**src/rtl/fp_pkg.sv**
```systemverilog
// rtl/fp_pkg.sv - shared single-precision constants, operand classes and the unpacked entry type
package fp_pkg;

    localparam logic [1:0] ROUND_TO_NEAREST = 2'b00;
    localparam logic [1:0] ROUND_TO_ZERO    = 2'b01;
    localparam logic [1:0] ROUND_TO_POS_INF = 2'b10;
    localparam logic [1:0] ROUND_TO_NEG_INF = 2'b11;

    localparam logic [31:0] FP_QNAN     = 32'h7FC00000;
    localparam int          FP_EXP_BIAS = 127;
    localparam logic [7:0]  FP_EXP_MAX  = 8'hFF;

    typedef enum logic [2:0] {
        ZERO,
        SUB,
        NORM,
        INF,
        NAN
    } fp_class_e;

    // One unpacked operand pair as presented to the multiplier.
    typedef struct packed {
        logic        sign_num1;
        logic        sign_num2;
        logic [7:0]  exp_num1;
        logic [7:0]  exp_num2;
        logic [22:0] mantissa_num1;
        logic [22:0] mantissa_num2;
        logic        normilized_bit_num1;
        logic        normilized_bit_num2;
        logic [1:0]  rounding_mode;
        logic        special_valid;
        logic [31:0] special_result;
    } fp_entry_t;

endpackage

```
**src/rtl/fp_operand_classify.sv**
```systemverilog
// rtl/fp_operand_classify.sv - combinational unpack and classification of one packed single-precision word
module fp_operand_classify
    import fp_pkg::*;
(
    input  logic [31:0] word,
    output fp_class_e   cls,
    output logic        sign,
    output logic [7:0]  exp,
    output logic [22:0] frac,
    output logic        hidden
);

    always_comb begin
        sign = word[31];
        exp  = word[30:23];
        frac = word[22:0];
        if (exp == 8'h00) begin
            cls = (frac == 23'h0) ? ZERO : SUB;
        end else if (exp == FP_EXP_MAX) begin
            cls = (frac == 23'h0) ? INF : NAN;
        end else begin
            cls = NORM;
        end
        hidden = (cls == NORM);
    end

endmodule

```
**src/rtl/fp_mul_operand_stage.sv**
```systemverilog
// rtl/fp_mul_operand_stage.sv - operand unpack, special-case bypass and two-entry skid buffer ahead of the multiplier
module fp_mul_operand_stage
    import fp_pkg::*;
(
    input  logic        clk,
    input  logic        rst_n,
    input  logic        in_valid,
    output logic        in_ready,
    input  logic [31:0] in_a,
    input  logic [31:0] in_b,
    input  logic [1:0]  in_rm,
    output logic        out_valid,
    input  logic        out_ready,
    output logic        sign_num1,
    output logic        sign_num2,
    output logic [7:0]  exp_num1,
    output logic [7:0]  exp_num2,
    output logic [22:0] mantissa_num1,
    output logic [22:0] mantissa_num2,
    output logic        normilized_bit_num1,
    output logic        normilized_bit_num2,
    output logic [1:0]  rounding_mode,
    output logic        special_valid,
    output logic [31:0] special_result
);

    // Biased exponent sum bounds: below 127 the product underflows, and
    // at 127+255 or more it overflows past the largest finite exponent.
    localparam logic [8:0] EXP_SUM_UFLOW = 9'(FP_EXP_BIAS - 1);
    localparam logic [8:0] EXP_SUM_OFLOW = 9'(FP_EXP_BIAS + 255);

    fp_class_e   cls_a, cls_b;
    logic        sign_a, sign_b, hid_a, hid_b;
    logic [7:0]  exp_a, exp_b;
    logic [22:0] frac_a, frac_b;

    fp_operand_classify u_cls_a (
        .word   (in_a),
        .cls    (cls_a),
        .sign   (sign_a),
        .exp    (exp_a),
        .frac   (frac_a),
        .hidden (hid_a)
    );

    fp_operand_classify u_cls_b (
        .word   (in_b),
        .cls    (cls_b),
        .sign   (sign_b),
        .exp    (exp_b),
        .frac   (frac_b),
        .hidden (hid_b)
    );

    logic        a_zero, b_zero, a_inf, b_inf, res_sign;
    logic [8:0]  exp_sum;
    logic        spec_valid_c;
    logic [31:0] spec_result_c;

    always_comb begin
        // Subnormals are flushed, so they resolve exactly like zeros.
        a_zero        = (cls_a == ZERO) || (cls_a == SUB);
        b_zero        = (cls_b == ZERO) || (cls_b == SUB);
        a_inf         = (cls_a == INF);
        b_inf         = (cls_b == INF);
        res_sign      = sign_a ^ sign_b;
        exp_sum       = {1'b0, exp_a} + {1'b0, exp_b};
        spec_valid_c  = 1'b1;
        spec_result_c = '0;
        if ((cls_a == NAN) || (cls_b == NAN) || (a_inf && b_zero) || (a_zero && b_inf)) begin
            spec_result_c = FP_QNAN;
        end else if (a_inf || b_inf) begin
            spec_result_c = {res_sign, FP_EXP_MAX, 23'h0};
        end else if (a_zero || b_zero) begin
            spec_result_c = {res_sign, 31'h0};
        end else if (exp_sum <= EXP_SUM_UFLOW) begin
            spec_result_c = {res_sign, 31'h0};
        end else if (exp_sum >= EXP_SUM_OFLOW) begin
            spec_result_c = {res_sign, FP_EXP_MAX, 23'h0};
        end else begin
            spec_valid_c  = 1'b0;
        end
    end

    fp_entry_t new_entry;

    always_comb begin
        new_entry.sign_num1           = sign_a;
        new_entry.sign_num2           = sign_b;
        new_entry.exp_num1            = exp_a;
        new_entry.exp_num2            = exp_b;
        new_entry.mantissa_num1       = frac_a;
        new_entry.mantissa_num2       = frac_b;
        new_entry.normilized_bit_num1 = hid_a;
        new_entry.normilized_bit_num2 = hid_b;
        new_entry.rounding_mode       = in_rm;
        new_entry.special_valid       = spec_valid_c;
        new_entry.special_result      = spec_result_c;
    end

    fp_entry_t main_q, main_d, skid_q, skid_d;
    logic      main_valid_q, main_valid_d, skid_valid_q, skid_valid_d;
    logic      accept, drain;

    assign in_ready = ~skid_valid_q;
    assign accept   = in_valid & ~skid_valid_q;
    assign drain    = main_valid_q & out_ready;

    always_comb begin
        main_d       = main_q;
        skid_d       = skid_q;
        main_valid_d = main_valid_q;
        skid_valid_d = skid_valid_q;
        if (skid_valid_q) begin
            // No accept is possible while the skid is full; refill main from skid.
            if (drain) begin
                main_d       = skid_q;
                skid_valid_d = 1'b0;
            end
        end else if (accept) begin
            if (!main_valid_q || drain) begin
                main_d       = new_entry;
                main_valid_d = 1'b1;
            end else begin
                skid_d       = new_entry;
                skid_valid_d = 1'b1;
            end
        end else if (drain) begin
            main_valid_d = 1'b0;
        end
    end

    always_ff @(posedge clk or negedge rst_n) begin
        if (!rst_n) begin
            main_q       <= '0;
            skid_q       <= '0;
            main_valid_q <= 1'b0;
            skid_valid_q <= 1'b0;
        end else begin
            main_q       <= main_d;
            skid_q       <= skid_d;
            main_valid_q <= main_valid_d;
            skid_valid_q <= skid_valid_d;
        end
    end

    assign out_valid           = main_valid_q;
    assign sign_num1           = main_q.sign_num1;
    assign sign_num2           = main_q.sign_num2;
    assign exp_num1            = main_q.exp_num1;
    assign exp_num2            = main_q.exp_num2;
    assign mantissa_num1       = main_q.mantissa_num1;
    assign mantissa_num2       = main_q.mantissa_num2;
    assign normilized_bit_num1 = main_q.normilized_bit_num1;
    assign normilized_bit_num2 = main_q.normilized_bit_num2;
    assign rounding_mode       = main_q.rounding_mode;
    assign special_valid       = main_q.special_valid;
    assign special_result      = main_q.special_result;

endmodule

```
**config.mk**
```make
export PLATFORM = asap7
export DESIGN_NAME = fp_mul_operand_stage
export DESIGN_NICKNAME = d
export VERILOG_FILES = /design/src/rtl/fp_pkg.sv /design/src/rtl/fp_operand_classify.sv /design/src/rtl/fp_mul_operand_stage.sv
export SDC_FILE = /design/constraint.sdc
export NUM_CORES = 1
export LEC_CHECK = 0
export BUFFER_PORTS_ARGS = -buffer_cell BUFx2_ASAP7_75t_R
export CORE_ASPECT_RATIO = 0.6
export CORE_UTILIZATION = 57
export CORNER = TC
export DETAILED_ROUTE_END_ITERATION = 16
export GPL_TIMING_DRIVEN = 0
export PLACE_DENSITY = 0.84
export SETUP_SLACK_MARGIN = 20.0
export SLEW_MARGIN = 25
export SYNTH_ARGS = -nofsm -noshare
export SYNTH_HDL_FRONTEND = slang
export SYNTH_SLANG_ARGS = --single-unit
```
**constraint.sdc**
```tcl
# times in ps, capacitances in fF
create_clock -name clk -period 570 [get_ports clk]
set_clock_uncertainty 20 [all_clocks]
set_input_delay 85.5 -clock clk [delete_from_list [all_inputs] [get_ports clk]]
set_output_delay 85.5 -clock clk [all_outputs]
set_load 1 [all_outputs]
```
# == Word-level counts from Yosys, hierarchy flattened ==
# Cells that the tools add are included.
# word_totals
in_bits,70
output_inout_bits,103
register_bits,204
elab_cells,96
# op_classes
n_reduce_logical,23
addsub,1
n_mux,29
eq_ne,12
bitwise,5
order_cmp,2
# op_table
op,n
$mux W101,4
$mux W32,5
$logic_not A23 Y1,2
$mux W3,6
$eq A8 B8 Y1 const B,2
$logic_not A8 Y1,2
$mux W1,14
$eq A3 B2 Y1 const B,4
$add A8 B8 Y9,1
$ge A9 B9 Y1 const B,1
$le A9 B7 Y1 const B,1
$reduce_and A3 Y1,3
$logic_or A1 B1 Y1,8
$eq A3 B1 Y1 const B,2
$eq A3 B3 Y1 const B,2
$logic_not A3 Y1,2
$reduce_bool A2 Y1,3
$ne A2 B1 Y1 const B,2
$and A1 B1 Y1,2
$logic_and A1 B1 Y1,2
$not A1 Y1,2
$logic_not A1 Y1,1
$xor A1 B1 Y1,1

# == Longest topological paths before layout ==
# Gate-level depths: netlist of run 1.
# depth
word_depth,13
depth_mapped,11
depth_no_buf,10

# == By module ==
# Synthesis of run 1 repeated with hierarchy kept, for this count alone.
# unflattened
hier_cells,880
hier_area_um2,122.239
# by_module_without_submodules
module,cells_each,n_inst,seq_area_each_um2,area_each_um2
fp_mul_operand_stage,782,1,55.346,113.345
fp_operand_classify,49,2,0.000,4.447

# == Worst setup path after synthesis of run 1 ==
# No wires, ideal clock.
# synth_timing
path_type,input port to flip-flop
from,input in_a[23]
to,register skid_q[32] (netlist name)
path_stages,11
t_arrival_ps,411.9
setup_time_ps,8.4
slack_ps,129.8
path_buffers,1
required_time_ps,541.6
path_cell_list,BUFx6f AND2x2 FAx1 INVx1 MAJx2 OA21x2 OA211x2 OA211x2 OA21x2 OR5x1 OA21x2
# synth_between
elab_chain_len,9
word_cells_on_any_way,24
cone_classes,1 x add/sub; 2 x order compare; 4 x eq/ne; 7 x mux; 10 x reduce/logical
# synth_lines
element,line,source
"start, declared",fp_mul_operand_stage.sv:9,"input logic [31:0] in_a,"
"parallel branches: the longest is 8 deep, another holds $add A8 B8 Y9",-,
$mux W1 *,fp_mul_operand_stage.sv:70,if ((cls_a == NAN) || (cls_b == NAN) || (a_inf && b_zero) || (a_zero && b_inf)) begin
"end signal, assigned",fp_mul_operand_stage.sv:141,skid_q <= skid_d;
"end, declared",fp_mul_operand_stage.sv:101,"fp_entry_t main_q, main_d, skid_q, skid_d;"
# Mark *: on every way between the ends.
# A chain may end at the register's enable or synchronous reset.

# == Final worst setup path of run 1 ==
# Same ends and word-level chain as after synthesis.

==> results of run 1 <==
==> final cells by class <==
class                   instances  area share
inverters                      80     0.02489
multi-input cells             473      0.3456
plain buffers                  88     0.04687
clock inverters                13     0.01213
tie cells                     168     0.05227
clock buffers                  18     0.02447
well taps                      80     0.01659
repair buffers                150     0.08348
flip-flops and latches        146      0.3937
==> worst register-to-register path, stage by stage (launching register included) <==
cell	delay, ps
DFFASRHQNx1	76
INVx1	31
AND4x1	35
BUFx2	33
BUFx2	45
BUFx2	46
AO21x1	30
==> registers in the layout (all words and copies together) (netlist names) <==
| name | count |
|---|---|
| skid_valid_q | 1 |
| normilized_bit_num2 | 1 |
| exp_num1 | 8 |
| skid_q | 72 |
| normilized_bit_num1 | 1 |
| sign_num2 | 1 |
| out_valid | 1 |
| exp_num2 | 8 |
| special_valid | 1 |
| sign_num1 | 1 |
| mantissa_num2 | 23 |
| special_result | 3 |
| rounding_mode | 2 |
| mantissa_num1 | 23 |
==> repair_timing <==
item                       4_1_cts  5_1_grt
hold buffers                     2        4
setup endpoints to repair        0        0
gates resized for setup          0        0
hold endpoints to repair        20        4
==> through the flow <==
stage | hold slack, ps | cell area [um^2] | utilization | std cells
5_1_grt | 0.1418 | 140.6 | 0.7154 | 1216
3_5_place_dp | 37.98 | 135.0 | 0.6869 | 1179
2_1_floorplan | 35.08 | 121.4 | - | 955
3_3_place_gp | 37.21 | 134.1 | 0.6821 | 1177
6_report | 3.682 | 140.6 | 0.7154 | 1216
4_1_cts | 1.664 | 140.3 | 0.7139 | 1212
==> cell usage after synthesis, types with 2 or more instances <==
library cell / count / area share
AND2x2: 7 / 0.0054
AND3x1: 9 / 0.0069
AND4x1: 5 / 0.0045
AO21x1: 75 / 0.057
AO221x1: 2 / 0.0026
AO22x1: 3 / 0.0034
AO32x1: 2 / 0.0020
AOI211x1: 4 / 0.0061
AOI21x1: 70 / 0.072
BUFx2: 84 / 0.054
BUFx3: 2 / 0.0015
BUFx6f: 2 / 0.0026
DFFASRHQNx1: 146 / 0.48
INVx1: 80 / 0.031
MAJx2: 3 / 0.0034
NAND2x1: 73 / 0.056
NOR2x1: 78 / 0.060
NOR3x1: 2 / 0.0028
OA211x2: 74 / 0.076
OA21x2: 11 / 0.0098
OAI21x1: 6 / 0.0061
OR2x2: 6 / 0.0046
OR3x1: 3 / 0.0023
OR4x1: 20 / 0.018
OR5x1: 2 / 0.0020
XNOR2x2: 5 / 0.0070
XOR2x2: 3 / 0.0042
==> report_power, final <==
part / switching [mW] / leakage, nW / internal [mW]
logic: 0.383 / 59.2 / 0.364
clock network: 0.132 / 6.67 / 0.137
registers: 0.118 / 26.2 / 0.538
==> kinds of logic after synthesis <==
group | synth area share
AOI/OAI and AO/OA | 0.2421
xor gates and xnor gates | 0.01278
adders and majority gates | 0.005238
buffers and inverters | 0.08841
DFF | 0.4850
other | 0.0007666
and+or+nand+nor | 0.1657
==> per-layer routing <==
layer,global-route usage,routed length (um),up-vias
M6,0,0,0
M2,0.3198,920,4642
M1,-,-,3131
M7,0,0,-
M3,0.2114,1139,883
M4,0.05031,496,116
M5,0.03278,94,0
==> final timing paths <==
| kind | endpoint | slack [ps] | cells after the start |
|---|---|---|---|
| worst min register to register | mantissa_num1[15] | 37 | 1 |
| worst max register to register | skid_q[90] | 234 | 6 |
| max in group asynchronous | exp_num2[7] | 427 | 4 |
| min in group asynchronous | mantissa_num1[1] | 8 | 3 |
| worst max-delay path | skid_q[32] | 187 | 11 |
| worst min-delay path | skid_q[39] | 4 | 2 |
==> run metrics, run 1 <==
status=finished clean; FF-to-FF Start=out_valid; Initial DRT Pass Iterations=4; CTS sink count=146; crit-path max FO=7; Buf+Inv Stages, Crit Path=2; Cell Chain, Critical Path=BUFx6f > AND2x2 > FAx1 > INVx1 > AO21x1 > AO221x1 > AO22x1 > AO22x1 > OA21x2 > OR5x1 > OA21x2; Longest Clk Path Bufs=2; sequential standard cell area=55.35 um^2; CP Class=primary input to flip-flop; Worst EP required=622 ps; CP Capture Type=flip-flop; postcts setup bufs=0; filler cell count=1022; Top FF cell, synth=DFFASRHQNx1; final WL=2651 um; clk slew on worst S/H paths=17 ps; Seq cells post-synth=146; Initial Utilization=0.5806; PortBufs=142; CP startpoint=in_a[23]; clock root buffer master=BUFx4; die height=12.96 um; Syn Inst Count=789; Avg Vias per Cell=7.214; Synthesis Warnings=1; average cell area after synthesis=0.1446 um^2; Worst Max-Slew Pin Slew=94.48 ps; CP peak stage delay=50 ps; Slew Limit Fails=0; mapped cell area=114.1 um^2; largest net degree at the start of global routing=65; Remaining DRCs=0; CTS tree=built; DP HPWL=2032 um; leak pwr=92.05 nW; grt ovf=0; min Tclk post-route=382.6 ps; ys async rst share=1.000; most frequent cells in the layout=232 x BUFx2, 146 x DFFASRHQNx1, 146 x TIEHIx1; Final Hold Vio Count=0; Area Overhead vs Synth=23.20%; final setup margin=187.4 ps; Die ar.=262.6 um^2; most common cell after layout, fill and taps aside=BUFx2; crit path DAT=434 ps; Core Box Area=196.5 um^2; fraction of layout cells with a size suffix above 1=0.3380; Via Count=8772; max cap viols=0; Worst slew margin=0.7048; CP max-delay cell=OR5x1; # diodes=0; Final Cycle Share=0.6712; CTS H-tree depth=4; worst vdd ir=4.200 mV; worst hold path class=primary input to flip-flop; GRT Total Usage=0.1232; CTS Buf Count=17; Pwr Total=1.673 mW; setup_tns=0 ps; nets=1195; worst hold path startpoint=in_b[2]; Worst Setup Start Kind=primary input; Max Freq=2614 MHz; register area share after synthesis=0.4850; post-route ant nets=0; I/O pin count=173; initial DRC count=302; Routability Congestion=0.5711; first-pass GRT wire length=4099 um; unrepaired setup endpoints after global routing=no; Die Wd=20.27 um; # rows=40; vias in the first global route=7888; Place WS=109.8 ps; multi-input logic area=48.60 um^2; Crit path max-delay family=compound AO/OA/AOI/OAI gates; Netlist cell types=39; worst skew pair latency=84 ps; final setup vio count=0; Cell Pwr Density=11900 nW/um^2; wire length per cell=2.180 um
No activity file was read; power rests on OpenSTA's default activity.
==> run 2, diff against run 1 <==
==> constraint.sdc (replaced) <==
# times in ps, capacitances in fF
create_clock -name clk -period 380 [get_ports clk]
set_clock_uncertainty 20 [all_clocks]
set_input_delay 57 -clock clk [delete_from_list [all_inputs] [get_ports clk]]
set_output_delay 57 -clock clk [all_outputs]
set_load 1 [all_outputs]
==> run metrics, run 2 (synthesized netlist as in run 1, its figures left out) <==
leak pwr=102.0 nW; Initial Utilization=0.5806; Initial DRT Pass Iterations=4; grt ovf=0; CP Class=flip-flop to flip-flop; Remaining DRCs=0; max cap viols=0; final setup margin=28.55 ps; clock root buffer master=BUFx4; Worst Setup Start Kind=flip-flop; Avg Vias per Cell=7.062; Area Overhead vs Synth=31.91%; GRT Total Usage=0.1311; Routability Congestion=0.5571; min Tclk post-route=351.4 ps; Worst EP required=426 ps; Final Hold Vio Count=0; nets=1315; # diodes=0; M2 usage=0.3373; CTS H-tree depth=4; GR Util M3=0.2392; Die ar.=262.6 um^2; CTS sink count=146; initial DRC count=279; Slew Limit Fails=0; Final Cycle Share=0.9249; wire length per cell=2.099 um; first-pass GRT wire length=4377 um; CP Capture Type=flip-flop; crit path DAT=397 ps; worst hold path class=primary input to flip-flop; PortBufs=142; unrepaired setup endpoints after global routing=no; M4 Track Usage GR=0.03903; Cell Pwr Density=17120 nW/um^2; post-route ant nets=0; DP HPWL=1990 um; Via Count=9442; max reg flops=72; vias in the first global route=8615; Max Freq=2845 MHz; status=finished clean; crit-path max FO=10; largest net degree at the start of global routing=55; Pwr Total=2.577 mW; most frequent cells in the layout=350 x BUFx2, 146 x DFFASRHQNx1, 146 x TIEHIx1; CTS Buf Count=17; most common cell after layout, fill and taps aside=BUFx2; die height=12.96 um; Place WS=-48.58 ps; post-CTS resize count=0; Top reg by flops=skid_q; postcts setup bufs=0; grt peak-use layer=M2; fraction of layout cells with a size suffix above 1=0.4018; Die Wd=20.27 um; # rows=40; Worst slew margin=0.7109; clk slew on worst S/H paths=16 ps; Worst Max-Slew Pin Slew=92.52 ps; Core Box Area=196.5 um^2; CTS tree=built; worst vdd ir=6.018 mV; final setup vio count=0; worst skew pair latency=86 ps; final WL=2807 um; Longest Clk Path Bufs=2; I/O pin count=173
-- run 2: cell types whose count changed in the layout (fill, tap and decap cells not counted) --
cell,before,now
BUFx10,16,17
BUFx12f,0,2
INVx3,4,1
BUFx6f,3,0
BUFx2,232,350
INVx8,0,3
BUFx5,0,1
BUFx16f,0,1
CKINVDCx8,0,1
INVx5,1,2
INVx4,2,1
AND2x4,0,1
AND2x2,7,6
-- run 2: path summary, 6_finish.rpt --
check | depth (start not counted) | end | startpoint | slack, ps
setup / recovery | 7 | skid_q[83] | out_valid | 29
hold / removal | 3 | skid_q[97] | in_a[29] | 5
setup reg to reg | 7 | skid_q[83] | out_valid | 29
hold reg to reg | 1 | mantissa_num2[11] | mantissa_num2[11] | 37
max in group asynchronous | 6 | mantissa_num2[0] | rst_n | 228
min in group asynchronous | 5 | mantissa_num1[1] | rst_n | 13
-- run 2: critical path, cell delays in order, from the launching register on --
cell and delay [ps]:
DFFASRHQNx1 75, INVx1 31, AND4x1 34, BUFx2 34, BUFx2 45, BUFx2 46
AO21x1 27, BUFx2 18
-- run 2: where the power goes --
part	switching, mW	internal (mW)	leakage, nW
combinational	0.584	0.566	68.3
clock	0.218	0.222	7.53
sequential	0.181	0.806	26.2
-- run 2: stage by stage --
step	instance area (um^2)	cells	TNS (ps)	hold slack (ps)	util
2_1_floorplan	121.7	955	-96.75	15.84	-
6_report	150.5	1337	0	4.758	0.7660
3_5_place_dp	135.6	1180	-181.9	37.42	0.6899
5_1_grt	150.5	1337	0	0.06567	0.7660
3_3_place_gp	134.4	1177	-164.4	36.96	0.6836
4_1_cts	150.4	1335	0	0.1539	0.7652
-- run 2: cell type report --
class | instances | area [um^2]
fillers | 947 | 46.00
well taps | 80 | 2.333
clock buffers | 18 | 3.572
tie cells | 168 | 7.348
repair buffers | 270 | 20.70
multi-input cells | 473 | 48.65
flip-flops and latches | 146 | 55.35
clock inverters | 14 | 2.260
plain buffers | 88 | 6.823
inverters | 80 | 3.499
-- run 2: metal layers --
layer | share of wire | wire length, um
M3 | 0.44 | 1243
M6 | 0 | 0
M5 | 0.033 | 93
M2 | 0.34 | 959
M4 | 0.18 | 511
M7 | 0 | 0
-- run 2: what timing repair did --
item                       4_1_cts  5_1_grt
setup endpoints to repair        0        2
hold buffers                   123        3
hold endpoints to repair       171        3
==> run 3, diff against run 2 <==
--- a/config.mk
+++ b/config.mk
@@ -10,7 +10,7 @@
 export CORE_UTILIZATION = 57
 export CORNER = TC
 export DETAILED_ROUTE_END_ITERATION = 16
-export GPL_TIMING_DRIVEN = 0
+export GPL_TIMING_DRIVEN = 1
 export PLACE_DENSITY = 0.84
 export SETUP_SLACK_MARGIN = 20.0
 export SLEW_MARGIN = 25
==> run metrics, run 3 (synthesized netlist as in run 1, its figures left out) <==
Cell Pwr Density=17140 nW/um^2; Longest Clk Path Bufs=2; final hold slack=-1.028 ps; # diodes=0; CTS tree=built; clock root buffer master=BUFx4; Worst EP required=430 ps; Final Hold Vio Count=4; Routability Congestion=0.5559; most common cell after layout, fill and taps aside=BUFx2; DP HPWL=1766 um; Worst slew margin=0.3226; fraction of layout cells with a size suffix above 1=0.3728; worst vdd ir=8.021 mV; Initial Utilization=0.5806; Initial DRT Pass Iterations=4; first-pass GRT wire length=4033 um; max reg flops=72; Worst Setup Start Kind=primary input; CTS sink count=146; CP Capture Type=flip-flop; M3 wire len=1146 um; crit path DAT=396 ps; Worst Max-Slew Pin Slew=216.8 ps; R2R Setup Slk=40 ps; CTS H-tree depth=4; Max Freq=2891 MHz; I/O pin count=173; die height=12.96 um; nets=1257; final setup vio count=0; Reg2Reg Depth=5; worst skew pair latency=83 ps; post-route ant nets=0; fin cells=1279; CTS Buf Count=17; unrepaired setup endpoints after global routing=no; crit-path max FO=4; largest net degree at the start of global routing=115; Remaining DRCs=0; Slew Limit Fails=0; # rows=40; worst hold path class=primary input to async pin; final WL=2569 um; Die Wd=20.27 um; max cap viols=0; status=finished, violations left; vias in the first global route=8090; initial DRC count=239; worst r2r dst=skid_q[31]; min Tclk post-route=345.9 ps; CP Class=primary input to flip-flop; Final Cycle Share=0.9101; GRT Total Usage=0.1190; grt ovf=0; Area Overhead vs Synth=27.57%; setup_tns=0 ps; Die ar.=262.6 um^2; Pwr Total=2.496 mW; number of placed instances, taps included=1130; Top reg by flops=skid_q; PortBufs=150; FF-to-FF Start=out_valid; leak pwr=95.66 nW; wire length per cell=2.009 um; most frequent cells in the layout=265 x BUFx2, 146 x DFFASRHQNx1, 146 x TIEHIx1; Via Count=9019; Core Box Area=196.5 um^2; M2 wire length=909 um; WL M4=423 um; clk slew on worst S/H paths=17 ps; Avg Vias per Cell=7.052; violated checks=hold timing
run 3: changes by cell type in the layout (fill, tap and decap cells not counted), sizes merged:
cell | before | now
INV | 91 | 90
BUF | 376 | 320
CKINVDC | 3 | 2
run 3: metrics by stage:
step / area [um^2] / setup WS (ps) / hold WS [ps] / util
floorplan: 121.7 / -27.91 / 15.84 / -
global placement: 131.5 / -40.88 / 37.11 / 0.6691
detailed placement: 131.5 / -44.88 / 37.56 / 0.6691
CTS: 145.3 / 31.45 / 0.4309 / 0.7393
global route: 145.6 / 28.20 / 0.03687 / 0.7407
finish: 145.6 / 34.14 / -1.028 / 0.7407
run 3: repair_timing:
item / 4_1_cts / 5_1_grt
endpoints found under the hold margin: 156 / 2
resized for setup: 2 / 2
hold buffers: 114 / 2
setup buffers: 0 / 1
setup endpoints to repair: 1 / 1
run 3: metal layers:
metal  track usage  part of all wire
M2          0.3075              0.35
M3          0.2142              0.45
M4         0.03963              0.16
M5         0.03004             0.035
M6               0           0.00039
M7               0                 0
run 3: area by class of cell:
cell class,count,area (um^2)
sequential,146,55.35
fill,993,50.96
multi-input combinational,473,48.65
timing repair buffer,300,22.96
tie,168,7.348
clock buffer,20,3.820
inverter,80,3.499
tap,80,2.333
clock inverter,12,1.618
run 3: worst max-delay path by stage:
stage                 end         start  slack (ps)
4_1_cts          in_ready  skid_valid_q          31
6_report       skid_q[32]      in_a[23]          34
2_1_floorplan  skid_q[32]      in_a[23]         -28
5_1_grt        skid_q[32]      in_a[23]          28
3_5_place_dp   skid_q[32]      in_a[23]         -45
3_3_place_gp   skid_q[32]      in_a[23]         -41
run 3: where the power goes:
part           switching, mW  internal [mW]  leakage, nW  total [mW]
combinational          0.553          0.536         62.4        1.09
sequential             0.177          0.807         26.2       0.984
clock                  0.199          0.224         7.11       0.423
total                  0.928           1.57         95.7        2.50
run 3: worst max-delay path, cell delays in order:
cell and delay, ps:
BUFx2 17, AND2x4 21, FAx1 42, INVx1 24, AO21x1 30, AO221x1 37
AO22x1 29, AO22x1 36, OA21x2 24, OR5x1 49, OA21x2 27
